## src/rtl/lc3_pkg.sv

```systemverilog
// Shared encodings for the LC-3 control sequencer: opcodes, FSM states,
// ALU/extender selects and the decoded control vector.
package lc3_pkg;

  typedef enum logic [3:0] {
    OP_BR   = 4'b0000,
    OP_ADD  = 4'b0001,
    OP_LD   = 4'b0010,
    OP_ST   = 4'b0011,
    OP_JSR  = 4'b0100,
    OP_AND  = 4'b0101,
    OP_LDR  = 4'b0110,
    OP_STR  = 4'b0111,
    OP_RTI  = 4'b1000,
    OP_NOT  = 4'b1001,
    OP_LDI  = 4'b1010,
    OP_STI  = 4'b1011,
    OP_JMP  = 4'b1100,
    OP_RES  = 4'b1101,
    OP_LEA  = 4'b1110,
    OP_TRAP = 4'b1111
  } opcode_e;

  typedef enum logic [3:0] {
    S_FETCH,
    S_FETCH_WAIT,
    S_DECODE,
    S_EXEC,
    S_MEM,
    S_MEM_WAIT,
    S_WB,
    S_HALT,
    S_FAULT
  } state_e;

  typedef enum logic [1:0] {
    ALU_ADD   = 2'b00,
    ALU_AND   = 2'b01,
    ALU_NOT   = 2'b10,
    ALU_PASS1 = 2'b11
  } alu_op_e;

  typedef enum logic [1:0] {
    EXT_IMM5  = 2'b00,
    EXT_OFF6  = 2'b01,
    EXT_OFF9  = 2'b10,
    EXT_OFF11 = 2'b11
  } ext_sel_e;

  typedef struct packed {
    logic [1:0] alu;
    logic [1:0] ext;
    logic       reg_write;
    logic       sr2_mux;
    logic       dr_mux;
    logic       srpc_mux;
    logic       br_mux;
    logic       imm_sr2_mux;
    logic       jmp_mux;
    logic       is_mem;
    logic       is_load;
    logic       is_store;
    logic       is_ldi;
    logic       is_halt;
  } ctrl_t;

endpackage

```

## src/rtl/lc3_decode.sv

```systemverilog
// Combinational decode of the instruction register into the datapath
// control vector used by the sequencer in EXEC and the memory states.
module lc3_decode
  import lc3_pkg::*;
#(
  parameter bit HALT_ON_TRAP = 1'b1
) (
  input  logic [15:0] ir,
  input  logic [2:0]  nzp_in,
  output ctrl_t       ctrl
);

  opcode_e op;
  logic    unused_ir_bits;

  assign op             = opcode_e'(ir[15:12]);
  assign unused_ir_bits = ^{ir[8:6], ir[4:0]};

  always_comb begin
    ctrl     = '0;
    ctrl.alu = ALU_ADD;
    ctrl.ext = EXT_IMM5;
    case (op)
      OP_ADD, OP_AND: begin
        ctrl.alu         = (op == OP_AND) ? ALU_AND : ALU_ADD;
        ctrl.imm_sr2_mux = ~ir[5];
        ctrl.ext         = EXT_IMM5;
        ctrl.reg_write   = 1'b1;
        ctrl.srpc_mux    = 1'b1;
      end
      OP_NOT: begin
        ctrl.alu       = ALU_NOT;
        ctrl.reg_write = 1'b1;
        ctrl.srpc_mux  = 1'b1;
      end
      OP_BR: begin
        // A branch with no condition bits set never matches: plain NOP.
        ctrl.br_mux  = |(ir[11:9] & nzp_in);
        ctrl.ext     = EXT_OFF9;
        ctrl.jmp_mux = 1'b1;
      end
      OP_JMP: begin
        ctrl.srpc_mux = 1'b1;
        ctrl.jmp_mux  = 1'b1;
      end
      OP_JSR: begin
        ctrl.dr_mux    = 1'b1;
        ctrl.reg_write = 1'b1;
        ctrl.jmp_mux   = 1'b1;
        if (ir[11]) ctrl.ext = EXT_OFF11;
        else        ctrl.srpc_mux = 1'b1;
      end
      OP_LD, OP_LDI: begin
        ctrl.is_mem  = 1'b1;
        ctrl.is_load = 1'b1;
        ctrl.is_ldi  = (op == OP_LDI);
        ctrl.ext     = EXT_OFF9;
      end
      OP_LDR: begin
        ctrl.is_mem   = 1'b1;
        ctrl.is_load  = 1'b1;
        ctrl.ext      = EXT_OFF6;
        ctrl.srpc_mux = 1'b1;
      end
      OP_ST: begin
        ctrl.is_mem   = 1'b1;
        ctrl.is_store = 1'b1;
        ctrl.ext      = EXT_OFF9;
        ctrl.sr2_mux  = 1'b1;
      end
      OP_STR: begin
        ctrl.is_mem   = 1'b1;
        ctrl.is_store = 1'b1;
        ctrl.ext      = EXT_OFF6;
        ctrl.srpc_mux = 1'b1;
        ctrl.sr2_mux  = 1'b1;
      end
      OP_TRAP: ctrl.is_halt = HALT_ON_TRAP;
      default: ;
    endcase
  end

endmodule

```

## src/rtl/lc3_sequencer.sv

```systemverilog
// Multi-cycle LC-3 control sequencer: fetch/decode/execute FSM with a
// memory handshake timeout, driving the datapath control strobes.
module lc3_sequencer
  import lc3_pkg::*;
#(
  parameter int MEM_TIMEOUT  = 255,
  parameter bit HALT_ON_TRAP = 1'b1
) (
  input  logic        clk,
  input  logic        rst_n,
  input  logic [15:0] instruction,
  input  logic        mem_ready,
  input  logic [2:0]  nzp_in,
  output logic        mem_req,
  output logic        mem_we,
  output logic [1:0]  ALUControl,
  output logic [1:0]  ExtByHowMuch,
  output logic        RegWrite,
  output logic        PtrToPtr,
  output logic        SR2Mux,
  output logic        DRMux,
  output logic        RegWriteMux,
  output logic        SRPCMux,
  output logic        BrMux,
  output logic        ImmSR2Mux,
  output logic        JMPMux,
  output logic        pc_en,
  output logic        ir_load,
  output logic        halted,
  output logic        fault
);

  localparam int CNT_W = ($clog2(MEM_TIMEOUT + 1) > 8) ? $clog2(MEM_TIMEOUT + 1) : 8;
  localparam logic [CNT_W-1:0] TIMEOUT_LAST = CNT_W'(MEM_TIMEOUT - 1);

  state_e           state, state_next;
  logic [15:0]      ir;
  logic [CNT_W-1:0] cnt;
  logic             started;
  logic             ldi_second, ldi_second_next;
  logic             wait_state, timed_out;
  ctrl_t            dec;

  lc3_decode #(.HALT_ON_TRAP(HALT_ON_TRAP)) u_decode (
    .ir    (ir),
    .nzp_in(nzp_in),
    .ctrl  (dec)
  );

  assign wait_state = (state == S_FETCH_WAIT) || (state == S_MEM_WAIT);
  assign timed_out  = wait_state && !mem_ready && (cnt == TIMEOUT_LAST);

  // started holds every output low until the first edge after reset release.
  always_ff @(posedge clk or negedge rst_n) begin
    if (!rst_n) begin
      state      <= S_FETCH;
      ir         <= '0;
      cnt        <= '0;
      started    <= 1'b0;
      ldi_second <= 1'b0;
    end else begin
      started    <= 1'b1;
      state      <= state_next;
      ldi_second <= ldi_second_next;
      if (ir_load) ir <= instruction;
      if (wait_state) cnt <= cnt + CNT_W'(1);
      else            cnt <= '0;
    end
  end

  always_comb begin
    state_next      = state;
    ldi_second_next = ldi_second;
    mem_req         = 1'b0;
    mem_we          = 1'b0;
    ALUControl      = ALU_ADD;
    ExtByHowMuch    = EXT_IMM5;
    RegWrite        = 1'b0;
    PtrToPtr        = 1'b0;
    SR2Mux          = 1'b0;
    DRMux           = 1'b0;
    RegWriteMux     = 1'b0;
    SRPCMux         = 1'b0;
    BrMux           = 1'b0;
    ImmSR2Mux       = 1'b0;
    JMPMux          = 1'b0;
    pc_en           = 1'b0;
    ir_load         = 1'b0;
    halted          = 1'b0;
    fault           = 1'b0;
    if (started) begin
      case (state)
        S_FETCH: begin
          mem_req    = 1'b1;
          ALUControl = ALU_PASS1;
          state_next = S_FETCH_WAIT;
        end
        S_FETCH_WAIT: begin
          mem_req    = 1'b1;
          ALUControl = ALU_PASS1;
          if (mem_ready) begin
            ir_load    = 1'b1;
            state_next = S_DECODE;
          end else if (timed_out) begin
            state_next = S_FAULT;
          end
        end
        S_DECODE: state_next = dec.is_halt ? S_HALT : S_EXEC;
        S_EXEC: begin
          ALUControl   = dec.alu;
          ExtByHowMuch = dec.ext;
          SRPCMux      = dec.srpc_mux;
          ImmSR2Mux    = dec.imm_sr2_mux;
          if (dec.is_mem) begin
            ldi_second_next = 1'b0;
            state_next      = S_MEM;
          end else begin
            RegWrite   = dec.reg_write;
            DRMux      = dec.dr_mux;
            BrMux      = dec.br_mux;
            JMPMux     = dec.jmp_mux;
            pc_en      = 1'b1;
            state_next = S_FETCH;
          end
        end
        S_MEM, S_MEM_WAIT: begin
          // Address selects stay as in EXEC for the whole access.
          mem_req      = 1'b1;
          mem_we       = dec.is_store;
          SR2Mux       = dec.sr2_mux;
          ALUControl   = dec.alu;
          ExtByHowMuch = dec.ext;
          SRPCMux      = dec.srpc_mux;
          ImmSR2Mux    = dec.imm_sr2_mux;
          PtrToPtr     = ldi_second;
          if (state == S_MEM) begin
            state_next = S_MEM_WAIT;
          end else if (mem_ready) begin
            if (dec.is_ldi && !ldi_second) begin
              ldi_second_next = 1'b1;
              state_next      = S_MEM;
            end else if (dec.is_load) begin
              state_next = S_WB;
            end else begin
              pc_en      = 1'b1;
              state_next = S_FETCH;
            end
          end else if (timed_out) begin
            state_next = S_FAULT;
          end
        end
        S_WB: begin
          RegWrite        = 1'b1;
          RegWriteMux     = 1'b1;
          pc_en           = 1'b1;
          ldi_second_next = 1'b0;
          state_next      = S_FETCH;
        end
        S_HALT:  halted = 1'b1;
        S_FAULT: fault  = 1'b1;
        default: state_next = S_FAULT;
      endcase
    end
  end

endmodule

```

## config.mk

```make
export PLATFORM = ihp-sg13g2
export DESIGN_NAME = lc3_sequencer
export DESIGN_NICKNAME = d
export VERILOG_FILES = /design/src/rtl/lc3_pkg.sv /design/src/rtl/lc3_decode.sv /design/src/rtl/lc3_sequencer.sv
export SDC_FILE = /design/constraint.sdc
export NUM_CORES = 1
export LEC_CHECK = 0
export ABC_AREA = 1
export BUFFER_PORTS_ARGS = -buffer_cell sg13g2_buf_1
export CELL_PAD_IN_SITES_DETAIL_PLACEMENT = 1
export CELL_PAD_IN_SITES_GLOBAL_PLACEMENT = 1
export CORE_MARGIN = 20
export CORE_UTILIZATION = 39
export DETAILED_ROUTE_END_ITERATION = 10
export HOLD_SLACK_MARGIN = 0.05
export MAX_ROUTING_LAYER = Metal4
export PLACE_DENSITY_LB_ADDON = 0.1
export SYNTH_ARGS = -nofsm -noshare
export SYNTH_HDL_FRONTEND = slang
export SYNTH_HIERARCHICAL = 1
export SYNTH_SLANG_ARGS = --single-unit
```

## constraint.sdc

```tcl
create_clock -name clk -period 1.1 [get_ports clk]
set_clock_uncertainty 0.15 [all_clocks]
set_input_delay 0.11 -clock clk [delete_from_list [all_inputs] [get_ports clk]]
set_output_delay 0.11 -clock clk [all_outputs]
set_load 0.02 [all_outputs]
```

==> results of run 1 <==
==> worst register-to-register path, stage delays in order, from the launching register on <==
cell and delay (ps):
dfrbpq_2 210, nor2_2 90, buf_1 100, nand3_1 120
buf_2 120, nor2_2 90, buf_8 120, buf_8 80
mux2_2 180
==> layer usage <==
metal   GRT usage (%)  share of wire, %
Metal5              -                 0
Metal4              0               8.2
Metal2           23.3                55
Metal3           10.4                37
==> layout make-up <==
| type | count | area (µm²) | area share [%] |
|---|---|---|---|
| inverters | 29 | 192 | 4.71 |
| flip-flops and latches | 22 | 1100 | 26.9 |
| multi-input cells | 137 | 1380 | 33.9 |
| clock inverters | 2 | 10.9 | 0.267 |
| clock buffers | 5 | 72.6 | 1.78 |
| tie cells | 1 | 7.26 | 0.178 |
| repair buffers | 130 | 1320 | 32.3 |
==> repair_timing <==
action                                 CTS  global route
setup endpoints to repair               33            38
setup buffers                           19            17
hold buffers                             8             0
endpoints found under the hold margin    8             0
gates resized for setup                 58            32
pin swaps                               14            19
==> cell usage in the layout (no fill, tap or decap), types with 10 or more instances in the layout <==
cell	count
buf_1	85
nand2_1	26
buf_2	23
inv_1	18
nor2_1	18
nor2_2	12
nand2_2	11
dfrbpq_2	11
dfrbpq_1	11
buf_8	11
inv_2	10
nor3_1	10
==> metrics by stage <==
stage                     hold slack (ps)  cells
after global routing                 77.5    326
after CTS                            83.6    311
after global placement                128    279
after floorplan                      57.0    191
after detailed placement              139    279
final                                83.9    326
==> final timing paths <==
path / from / endpoint / cells after the start
setup reg to reg: state[3]$_DFFE_PN0P_ / ir[14]$_DFFE_PN0P_ / 8
max in group asynchronous: rst_n / cnt[7]$_DFF_PN0_ / 2
hold reg to reg: ir[9]$_DFFE_PN0P_ / ir[9]$_DFFE_PN0P_ / 1
min in group clk: ir[9]$_DFFE_PN0P_ / ir[9]$_DFFE_PN0P_ / 1
setup / recovery: state[3]$_DFFE_PN0P_ / ir_load / 7
hold / removal: rst_n / cnt[1]$_DFF_PN0_ / 1
==> registers in the layout, summed over array words and instances (netlist names) <==
signal and cells:
started 1, state 4, ir 8, cnt 8, ldi_second 1
==> power by group through the flow <==
stage          clock network (µW)  registers (µW)  logic, µW
2_1_floorplan                   0            1550        829
3_3_place_gp                    0            1540       1400
3_5_place_dp                    0            1550       1460
4_1_cts                       352            1570       1690
5_1_grt                       424            1620       2290
6_report                      390            1610       2130
==> metrics.md, run 1 <==
| Metric | Value |
|---|---|
| Status | finished, violations left |
| Violated checks | setup timing |
| F_max | 725 MHz |
| Seq pwr share | 38.9% |
| Period utilization | 125% |
| Largest net degree at the start of global routing | 9 |
| Buffers & Inverters on Critical Path | 4 |
| Pre-CTS setup slack | -103 ps |
| Mean Syn Cell Area | 13.3 µm² |
| H-tree levels | 2 |
| Share of cells above drive strength 1 | 33.1% |
| DIE WIDTH | 121 µm |
| Die height | 121 µm |
| Num tapcells | 0 |
| Top delay family on crit path | buffers and inverters |
| Combinational Power Share | 51.6% |
| DR vias/cell | 5.75 |
| Lkg Pwr | 0.117 µW |
| Detail Route Antenna Nets | 0 |
| Max stage delay on crit path | 210 ps |
| Critical path class | flop to output pin |
| FILL cells | 431 |
| DR iter-0 viols | 117 |
| Ant. Diodes | 0 |
| Clock sink count | 22 |
| Int Pwr | 2590 µW |
| Final HPWL DP | 5.09 mm |
| Synth warn | 4 |
| Vias in the first global route | 1,822 |
| Metal2 wire length | 5.34 mm |
| Critical Path Start Type | flop |
| Gpl congestion | 0.572 |
| RSZ-0062 raised after global routing | yes |
| Final WL | 9.65 mm |
| Final Hold Violating Endpoints | 0 |
| Sw Pwr | 1540 µW |
| Pins over their fanout limit | 0 |
| Routed len/inst | 29.6 µm |
| Reg clk slew, reported paths | 50 ps |
| Cell repeated most along the worst path | nor2_2 |
| Clock Latency Late Sink | 200 ps |
| DR WL Metal4 | 787 µm |
| Die area | 14,600 µm² |
| Cell chosen for the clock root | buf_4 |
| Setup TNS | -7190 ps |
| Placed cell areas | 3200 µm² |
| Finished Core Util | 67.0% |
| Setup violators final | 32 |
| Max-cap violations | 0 |
| CP Data Required Time | 840 ps |
| Drt pass-1 iters | 4 |
| Metal3 wire length | 3.53 mm |
| Post-Syn Instances | 191 |
| Antenna violations before repair | 0 |
| Setup WS post-layout | -280 ps |
| # rows | 20 |
| # DRC | 0 |
| Final total power | 4130 µW |
| Global router's overall resource usage | 11.1% |
| Headroom to the max-slew limit | 92.1% |
| Mapped cell area | 2550 µm² |
| Worst min path class | input port to async pin |
| Fin. max-slew vios | 0 |
| Clock share of power | 9.4% |
| Slowest cell on the critical path | dfrbpq_2 |
| Setup crit end kind | output pin |
| Cell Pwr Density | 1010 nW/µm² |
| Actual slew at the worst max-slew pin | 198 ps |
| Ports | 41 |
| Inserted Clock Buffers | 5 |
| Worst EP arrival | 1120 ps |
| Initial core utilization | 41.8% |
| Final instance area | 4080 µm² |
| Switching part of the total power | 37.4% |
| Syn Nets | 213 |
| Vias post-DR | 1,875 |
| Worst vdd ir | 0.0107 V |
| Deepest clock path buffer count | 2 |
| Global-route wire length before repair | 12.7 mm |
| CP cell instances | nor2_2, buf_1, nand3_1, buf_2, nor2_2, buf_8, buf_16 |
| Crit path time final | 1380 ps |
| Core Box Area | 6100 µm² |
| Port Buffers | 32 |
| Overflow after GRT | 0 |
| Reg2reg setup slack | -260 ps |
| Layout Nets | 348 |
| CP max FO | 4 |
| CTS tree | built |
| Syn-to-layout area delta | 60.3% |
Note: power is estimated with default switching activity, not from simulation.
==> run 2, diff against run 1 <==
--- a/config.mk
+++ b/config.mk
@@ -14,7 +14,7 @@
 export DETAILED_ROUTE_END_ITERATION = 10
 export HOLD_SLACK_MARGIN = 0.05
 export MAX_ROUTING_LAYER = Metal4
-export PLACE_DENSITY_LB_ADDON = 0.1
+export PLACE_DENSITY = 0.89
 export SYNTH_ARGS = -nofsm -noshare
 export SYNTH_HDL_FRONTEND = slang
 export SYNTH_HIERARCHICAL = 1
==> metrics.md, run 2 (synthesis gave the netlist of run 1 again) <==
| Metric | Value |
|---|---|
| Detail Route Antenna Nets | 0 (unchanged) |
| Critical Path Start Type | flop |
| Final Hold Violating Endpoints | 0 (unchanged) |
| Headroom to the max-slew limit | 88.6% (-3.5 points) |
| Antenna violations before repair | 0 (unchanged) |
| Area of the multi-input gates | 1440 µm² (+4.1%) |
| Gpl congestion | 0.576 (+0.70%) |
| Cell chosen for the clock root | buf_4 |
| Syn-to-layout area delta | 69.7% |
| Ports | 41 (unchanged) |
| DIE WIDTH | 121 µm (unchanged) |
| Cell Pwr Density | 1030 nW/µm² (+1.8%) |
| Global router's overall resource usage | 11.2% (+0.090 points) |
| Clock sink count | 22 (unchanged) |
| FILL cells | 417 (-3.2%) |
| Storage element area | 1100 µm² (-0.16%) |
| DR iter-0 viols | 188 (+61%) |
| Status | finished, violations left |
| Global-route wire length before repair | 12.8 mm (+0.28%) |
| Actual slew at the worst max-slew pin | 287 ps (+88.7 ps) |
| Core Box Area | 6100 µm² (unchanged) |
| Crit path time final | 1420 ps (+43.5 ps) |
| Max-cap violations | 0 (unchanged) |
| Finished Core Util | 70.9% (+3.9 points) |
| Deepest clock path buffer count | 2 (unchanged) |
| Reg clk slew, reported paths | 50 ps (about the same) |
| Ant. Diodes | 0 (unchanged) |
| Pins over their fanout limit | 0 (unchanged) |
| Clock Latency Late Sink | 200 ps (about the same) |
| Commonest cells after routing, fill and taps aside | 82 x buf_1, 28 x buf_2, 20 x nand2_1, 18 x buf_8 |
| Final WL | 10.9 mm (+13%) |
| Port Buffers | 32 (unchanged) |
| CTS tree | built |
| CP max FO | 4 (unchanged) |
| Fin. max-slew vios | 0 (unchanged) |
| Vias in the first global route | 1,811 (-0.60%) |
| Vias post-DR | 2,061 (+9.9%) |
| CP Data Required Time | 990 ps (+150 ps) |
| Largest net degree at the start of global routing | 9 (unchanged) |
| Drt pass-1 iters | 4 (unchanged) |
| Lkg Pwr | 0.106 µW (-9.3%) |
| H-tree levels | 2 (unchanged) |
| Layout Nets | 358 (+2.9%) |
| Routed len/inst | 32.4 µm (+9.4%) |
| DR vias/cell | 6.13 (+6.6%) |
| Setup crit end kind | flop |
| Initial core utilization | 41.8% (unchanged) |
| Overflow after GRT | 0 (unchanged) |
| Num tapcells | 0 (unchanged) |
| Setup WS post-layout | -323 ps (-43.5 ps) |
| Final HPWL DP | 5.60 mm (+9.8%) |
| Worst vdd ir | 0.0114 V (+6.0%) |
| Top Registers | cnt (8), ir (8), state (4) |
| Share of cells above drive strength 1 | 40.2% (+7.0 points) |
| RSZ-0062 raised after global routing | yes |
| Critical path class | flop to flop |
| Setup TNS | -6600 ps (+588 ps) |
| Inserted Clock Buffers | 5 (unchanged) |
| # rows | 20 (unchanged) |
| Setup violators final | 33 (+3.1%) |
| Period utilization | 129% (+4.0 points) |
| F_max | 703 MHz (-3.1%) |
| Die height | 121 µm (unchanged) |
| Worst min path class | input port to flop |
| Violated checks | setup timing |
| Die area | 14,600 µm² (unchanged) |
| # DRC | 0 (unchanged) |
| Commonest non-fill, non-tap cell in the layout | buf_1 |
| Worst EP arrival | 1310 ps (+190 ps) |
-- run 2: cell count changes in the layout (fill, tap and decap cells not counted), sizes merged --
cell / previous run / this run
buf: 127 / 137
-- run 2: repair_timing --
action                                  in CTS  in global routing
hold buffers                                 8                  0
setup buffers                               16                 20
endpoints found under the setup margin      32                 37
gates resized for setup                     75                 43
pin swaps                                   18                 20
gates cloned                                 0                  0
hold endpoints to repair                     8                  0
-- run 2: worst paths after layout --
path | startpoint | end | slack, ps | cells after the start
min | mem_ready | ir[12]$_DFFE_PN0P_ | 120 | 4
min reg2reg | ir[9]$_DFFE_PN0P_ | ir[9]$_DFFE_PN0P_ | 190 | 1
max | state[3]$_DFFE_PN0P_ | ldi_second$_DFFE_PN0P_ | -320 | 9
min in group asynchronous | rst_n | ir[14]$_DFFE_PN0P_ | 130 | 1
max reg2reg | state[3]$_DFFE_PN0P_ | ldi_second$_DFFE_PN0P_ | -320 | 9
max in group asynchronous | rst_n | cnt[0]$_DFF_PN0_ | 460 | 2
-- run 2: area by class of cell --
cell class	count	share of cell area, %
repair buffers	140	34.5
inverters	29	4.74
clock buffers	5	1.68
multi-input cells	137	33.3
tie cells	1	0.168
flip-flops and latches	22	25.3
clock inverters	2	0.252
-- run 2: through the flow --
step	setup WS [ps]	std cells	area [µm²]	power, µW	hold WS, ps
4_1_cts	-210	316	3920	3820	115
5_1_grt	-357	336	4320	4650	126
3_3_place_gp	-76.5	285	3280	3000	148
3_5_place_dp	-169	285	3280	3100	154
6_report	-323	336	4320	4450	120
2_1_floorplan	-31.2	191	2550	2380	57.0
-- run 2: power breakdown --
| group | internal (µW) | switching, µW |
|---|---|---|
| clock network | 173 | 188 |
| logic | 1180 | 1290 |
| registers | 1440 | 178 |
-- run 2: layer usage --
layer	wire length, µm	global-route usage, %
Metal5	0	-
Metal4	1030	0
Metal3	3640	9.58
Metal2	6210	24.7
-- run 2: worst max-delay path, stage by stage (launching register included) --
cell and delay (ps):
dfrbpq_2 210, nor2_2 110, inv_2 60, nor2_2 110, buf_2 120, buf_2 80, nand2_2 60, a21oi_2 90
nand4_1 130, a22oi_1 170
==> run 3, diff against run 2 <==
==> constraint.sdc (replaced) <==
create_clock -name clk -period 1.2 [get_ports clk]
set_clock_uncertainty 0.15 [all_clocks]
set_input_delay 0.12 -clock clk [delete_from_list [all_inputs] [get_ports clk]]
set_output_delay 0.12 -clock clk [all_outputs]
set_load 0.02 [all_outputs]
==> metrics.md, run 3 (synthesis gave the netlist of run 1 again) <==
| Metric | Value |
|---|---|
| Fin. max-slew vios | 0 (unchanged) |
| Worst min path class | input port to async pin |
| Period utilization | 117% |
| Worst vdd ir | 0.00754 V (-34%) |
| Ports | 41 (unchanged) |
| Final instance area | 3810 µm² (-12%) |
| Cell Pwr Density | 972 nW/µm² (-5.6%) |
| Reg clk slew, reported paths | 50 ps (about the same) |
| Clock Latency Late Sink | 200 ps (about the same) |
| RSZ-0062 raised after global routing | yes |
| Die height | 121 µm (unchanged) |
| Vias post-DR | 1,758 (-15%) |
| DR vias/cell | 6.06 (-1.2%) |
| Port Buffers | 32 (unchanged) |
| Critical Path Start Type | flop |
| H-tree levels | 2 (unchanged) |
| Placed cell areas | 2980 µm² (-9.1%) |
| Num tapcells | 0 (unchanged) |
| Setup crit end kind | output pin |
| Commonest non-fill, non-tap cell in the layout | buf_1 |
| Lkg Pwr | 0.136 µW (+28%) |
| Overflow after GRT | 0 (unchanged) |
| Antenna violations before repair | 0 (unchanged) |
| DIE WIDTH | 121 µm (unchanged) |
| Final WL | 8.99 mm (-17%) |
| Gpl congestion | 0.568 (-1.5%) |
| Hold slack final | 140 ps (+19.9 ps) |
| Routed len/inst | 31.0 µm (-4.3%) |
| Crit path time final | 1400 ps |
| Ant. Diodes | 0 (unchanged) |
| Worst EP arrival | 1130 ps (-180 ps) |
| Final Hold Violating Endpoints | 0 (unchanged) |
| Cell chosen for the clock root | buf_4 |
| Clock sink count | 22 (unchanged) |
| Detail Route Antenna Nets | 0 (unchanged) |
| Actual slew at the worst max-slew pin | 248 ps (-38.4 ps) |
| Violated checks | setup timing |
| Deepest clock path buffer count | 2 (unchanged) |
| CP Data Required Time | 930 ps (-60 ps) |
| Status | finished, violations left |
| F_max | 714 MHz |
| Share of cells above drive strength 1 | 37.2% (-2.9 points) |
| Commonest cells after routing, fill and taps aside | 49 x buf_1, 25 x nand2_1, 25 x buf_2, 18 x inv_1, 18 x nor2_1 |
| # rows | 20 (unchanged) |
| CP max FO | 4 (unchanged) |
| Critical path class | flop to output pin |
| Drt pass-1 iters | 4 (unchanged) |
| Top Registers | cnt (8), ir (8), state (4) |
| Core Box Area | 6100 µm² (unchanged) |
| Headroom to the max-slew limit | 90.1% (+1.5 points) |
| # DRC | 0 (unchanged) |
| Pins over their fanout limit | 0 (unchanged) |
| Final HPWL DP | 4.82 mm (-14%) |
| CP Launch Point | state[2]$_DFFE_PN0P_ |
| Inserted Clock Buffers | 5 (unchanged) |
| FILL cells | 441 (+5.8%) |
| Vias in the first global route | 1,654 (-8.7%) |
| Worst r2r src | state[2]$_DFFE_PN0P_ |
| Setup violators final | 30 (-9.1%) |
| Largest net degree at the start of global routing | 9 (unchanged) |
| Setup WS post-layout | -201 ps (+122 ps) |
| Max-cap violations | 0 (unchanged) |
| Layout Nets | 312 (-13%) |
| Global router's overall resource usage | 10.7% (-0.50 points) |
| Syn-to-layout area delta | 49.6% |
| Finished Core Util | 62.5% (-8.4 points) |
| CTS tree | built |
| DR iter-0 viols | 109 (-42%) |
| Initial core utilization | 41.8% (unchanged) |
| Die area | 14,600 µm² (unchanged) |
| Global-route wire length before repair | 12.0 mm (-5.7%) |
run 3: layout make-up:
type | instances | area, µm² | share of cell area [%]
sequential | 22 | 1090 | 28.7
inverter | 29 | 196 | 5.14
multi-input combinational | 137 | 1390 | 36.5
clock inverter | 2 | 10.9 | 0.286
timing repair buffer | 94 | 1040 | 27.3
tie | 1 | 7.26 | 0.190
clock buffer | 5 | 72.6 | 1.90
run 3: path summary, 6_finish.rpt:
kind	end	slack, ps	cells after the start
max	ALUControl[0]	-200	8
min	ir[14]$_DFFE_PN0P_	140	1
max reg2reg	ir[15]$_DFFE_PN0P_	-130	7
min reg2reg	cnt[0]$_DFF_PN0_	180	1
max in group asynchronous	ldi_second$_DFFE_PN0P_	540	2
min in group clk	cnt[0]$_DFF_PN0_	180	1
run 3: per-stage QoR:
stage / instances / total power (µW) / setup slack, ps / setup TNS, ps
final: 290 / 3700 / -201 / -3430
after global routing: 290 / 3870 / -233 / -5240
after CTS: 282 / 3170 / -122 / -1190
after detailed placement: 252 / 2590 / -58.5 / -388
after global placement: 252 / 2540 / -1.06 / -1.70
after floorplan: 191 / 2180 / 59.3 / 0
run 3: what timing repair did:
action                     CTS  global route
setup endpoints to repair   18            33
hold endpoints to repair     8             0
hold buffers                 8             0
resized for setup           54            42
pin swaps                   10            17
setup buffers               16            15
run 3: worst max-delay path, cell delays in order, from the launching register on:
cell      delay, ps
dfrbpq_2        220
inv_2            60
nor2_2           80
nand2_2          80
inv_2            40
o21ai_1         130
buf_1           110
o21ai_1          90
buf_2           120
run 3: layer usage:
layer / wire, µm / GRT usage, % / up-vias
Metal5: 0 / - / -
Metal3: 3240 / 9.51 / 75
Metal4: 506 / 0.0661 / 0
Metal1: - / - / 824
Metal2: 5240 / 23.0 / 859
run 3: where the power goes:
group	internal, µW	switching (µW)
Combinational	846	1040
Clock	159	189
Sequential	1310	158
Total	2320	1380
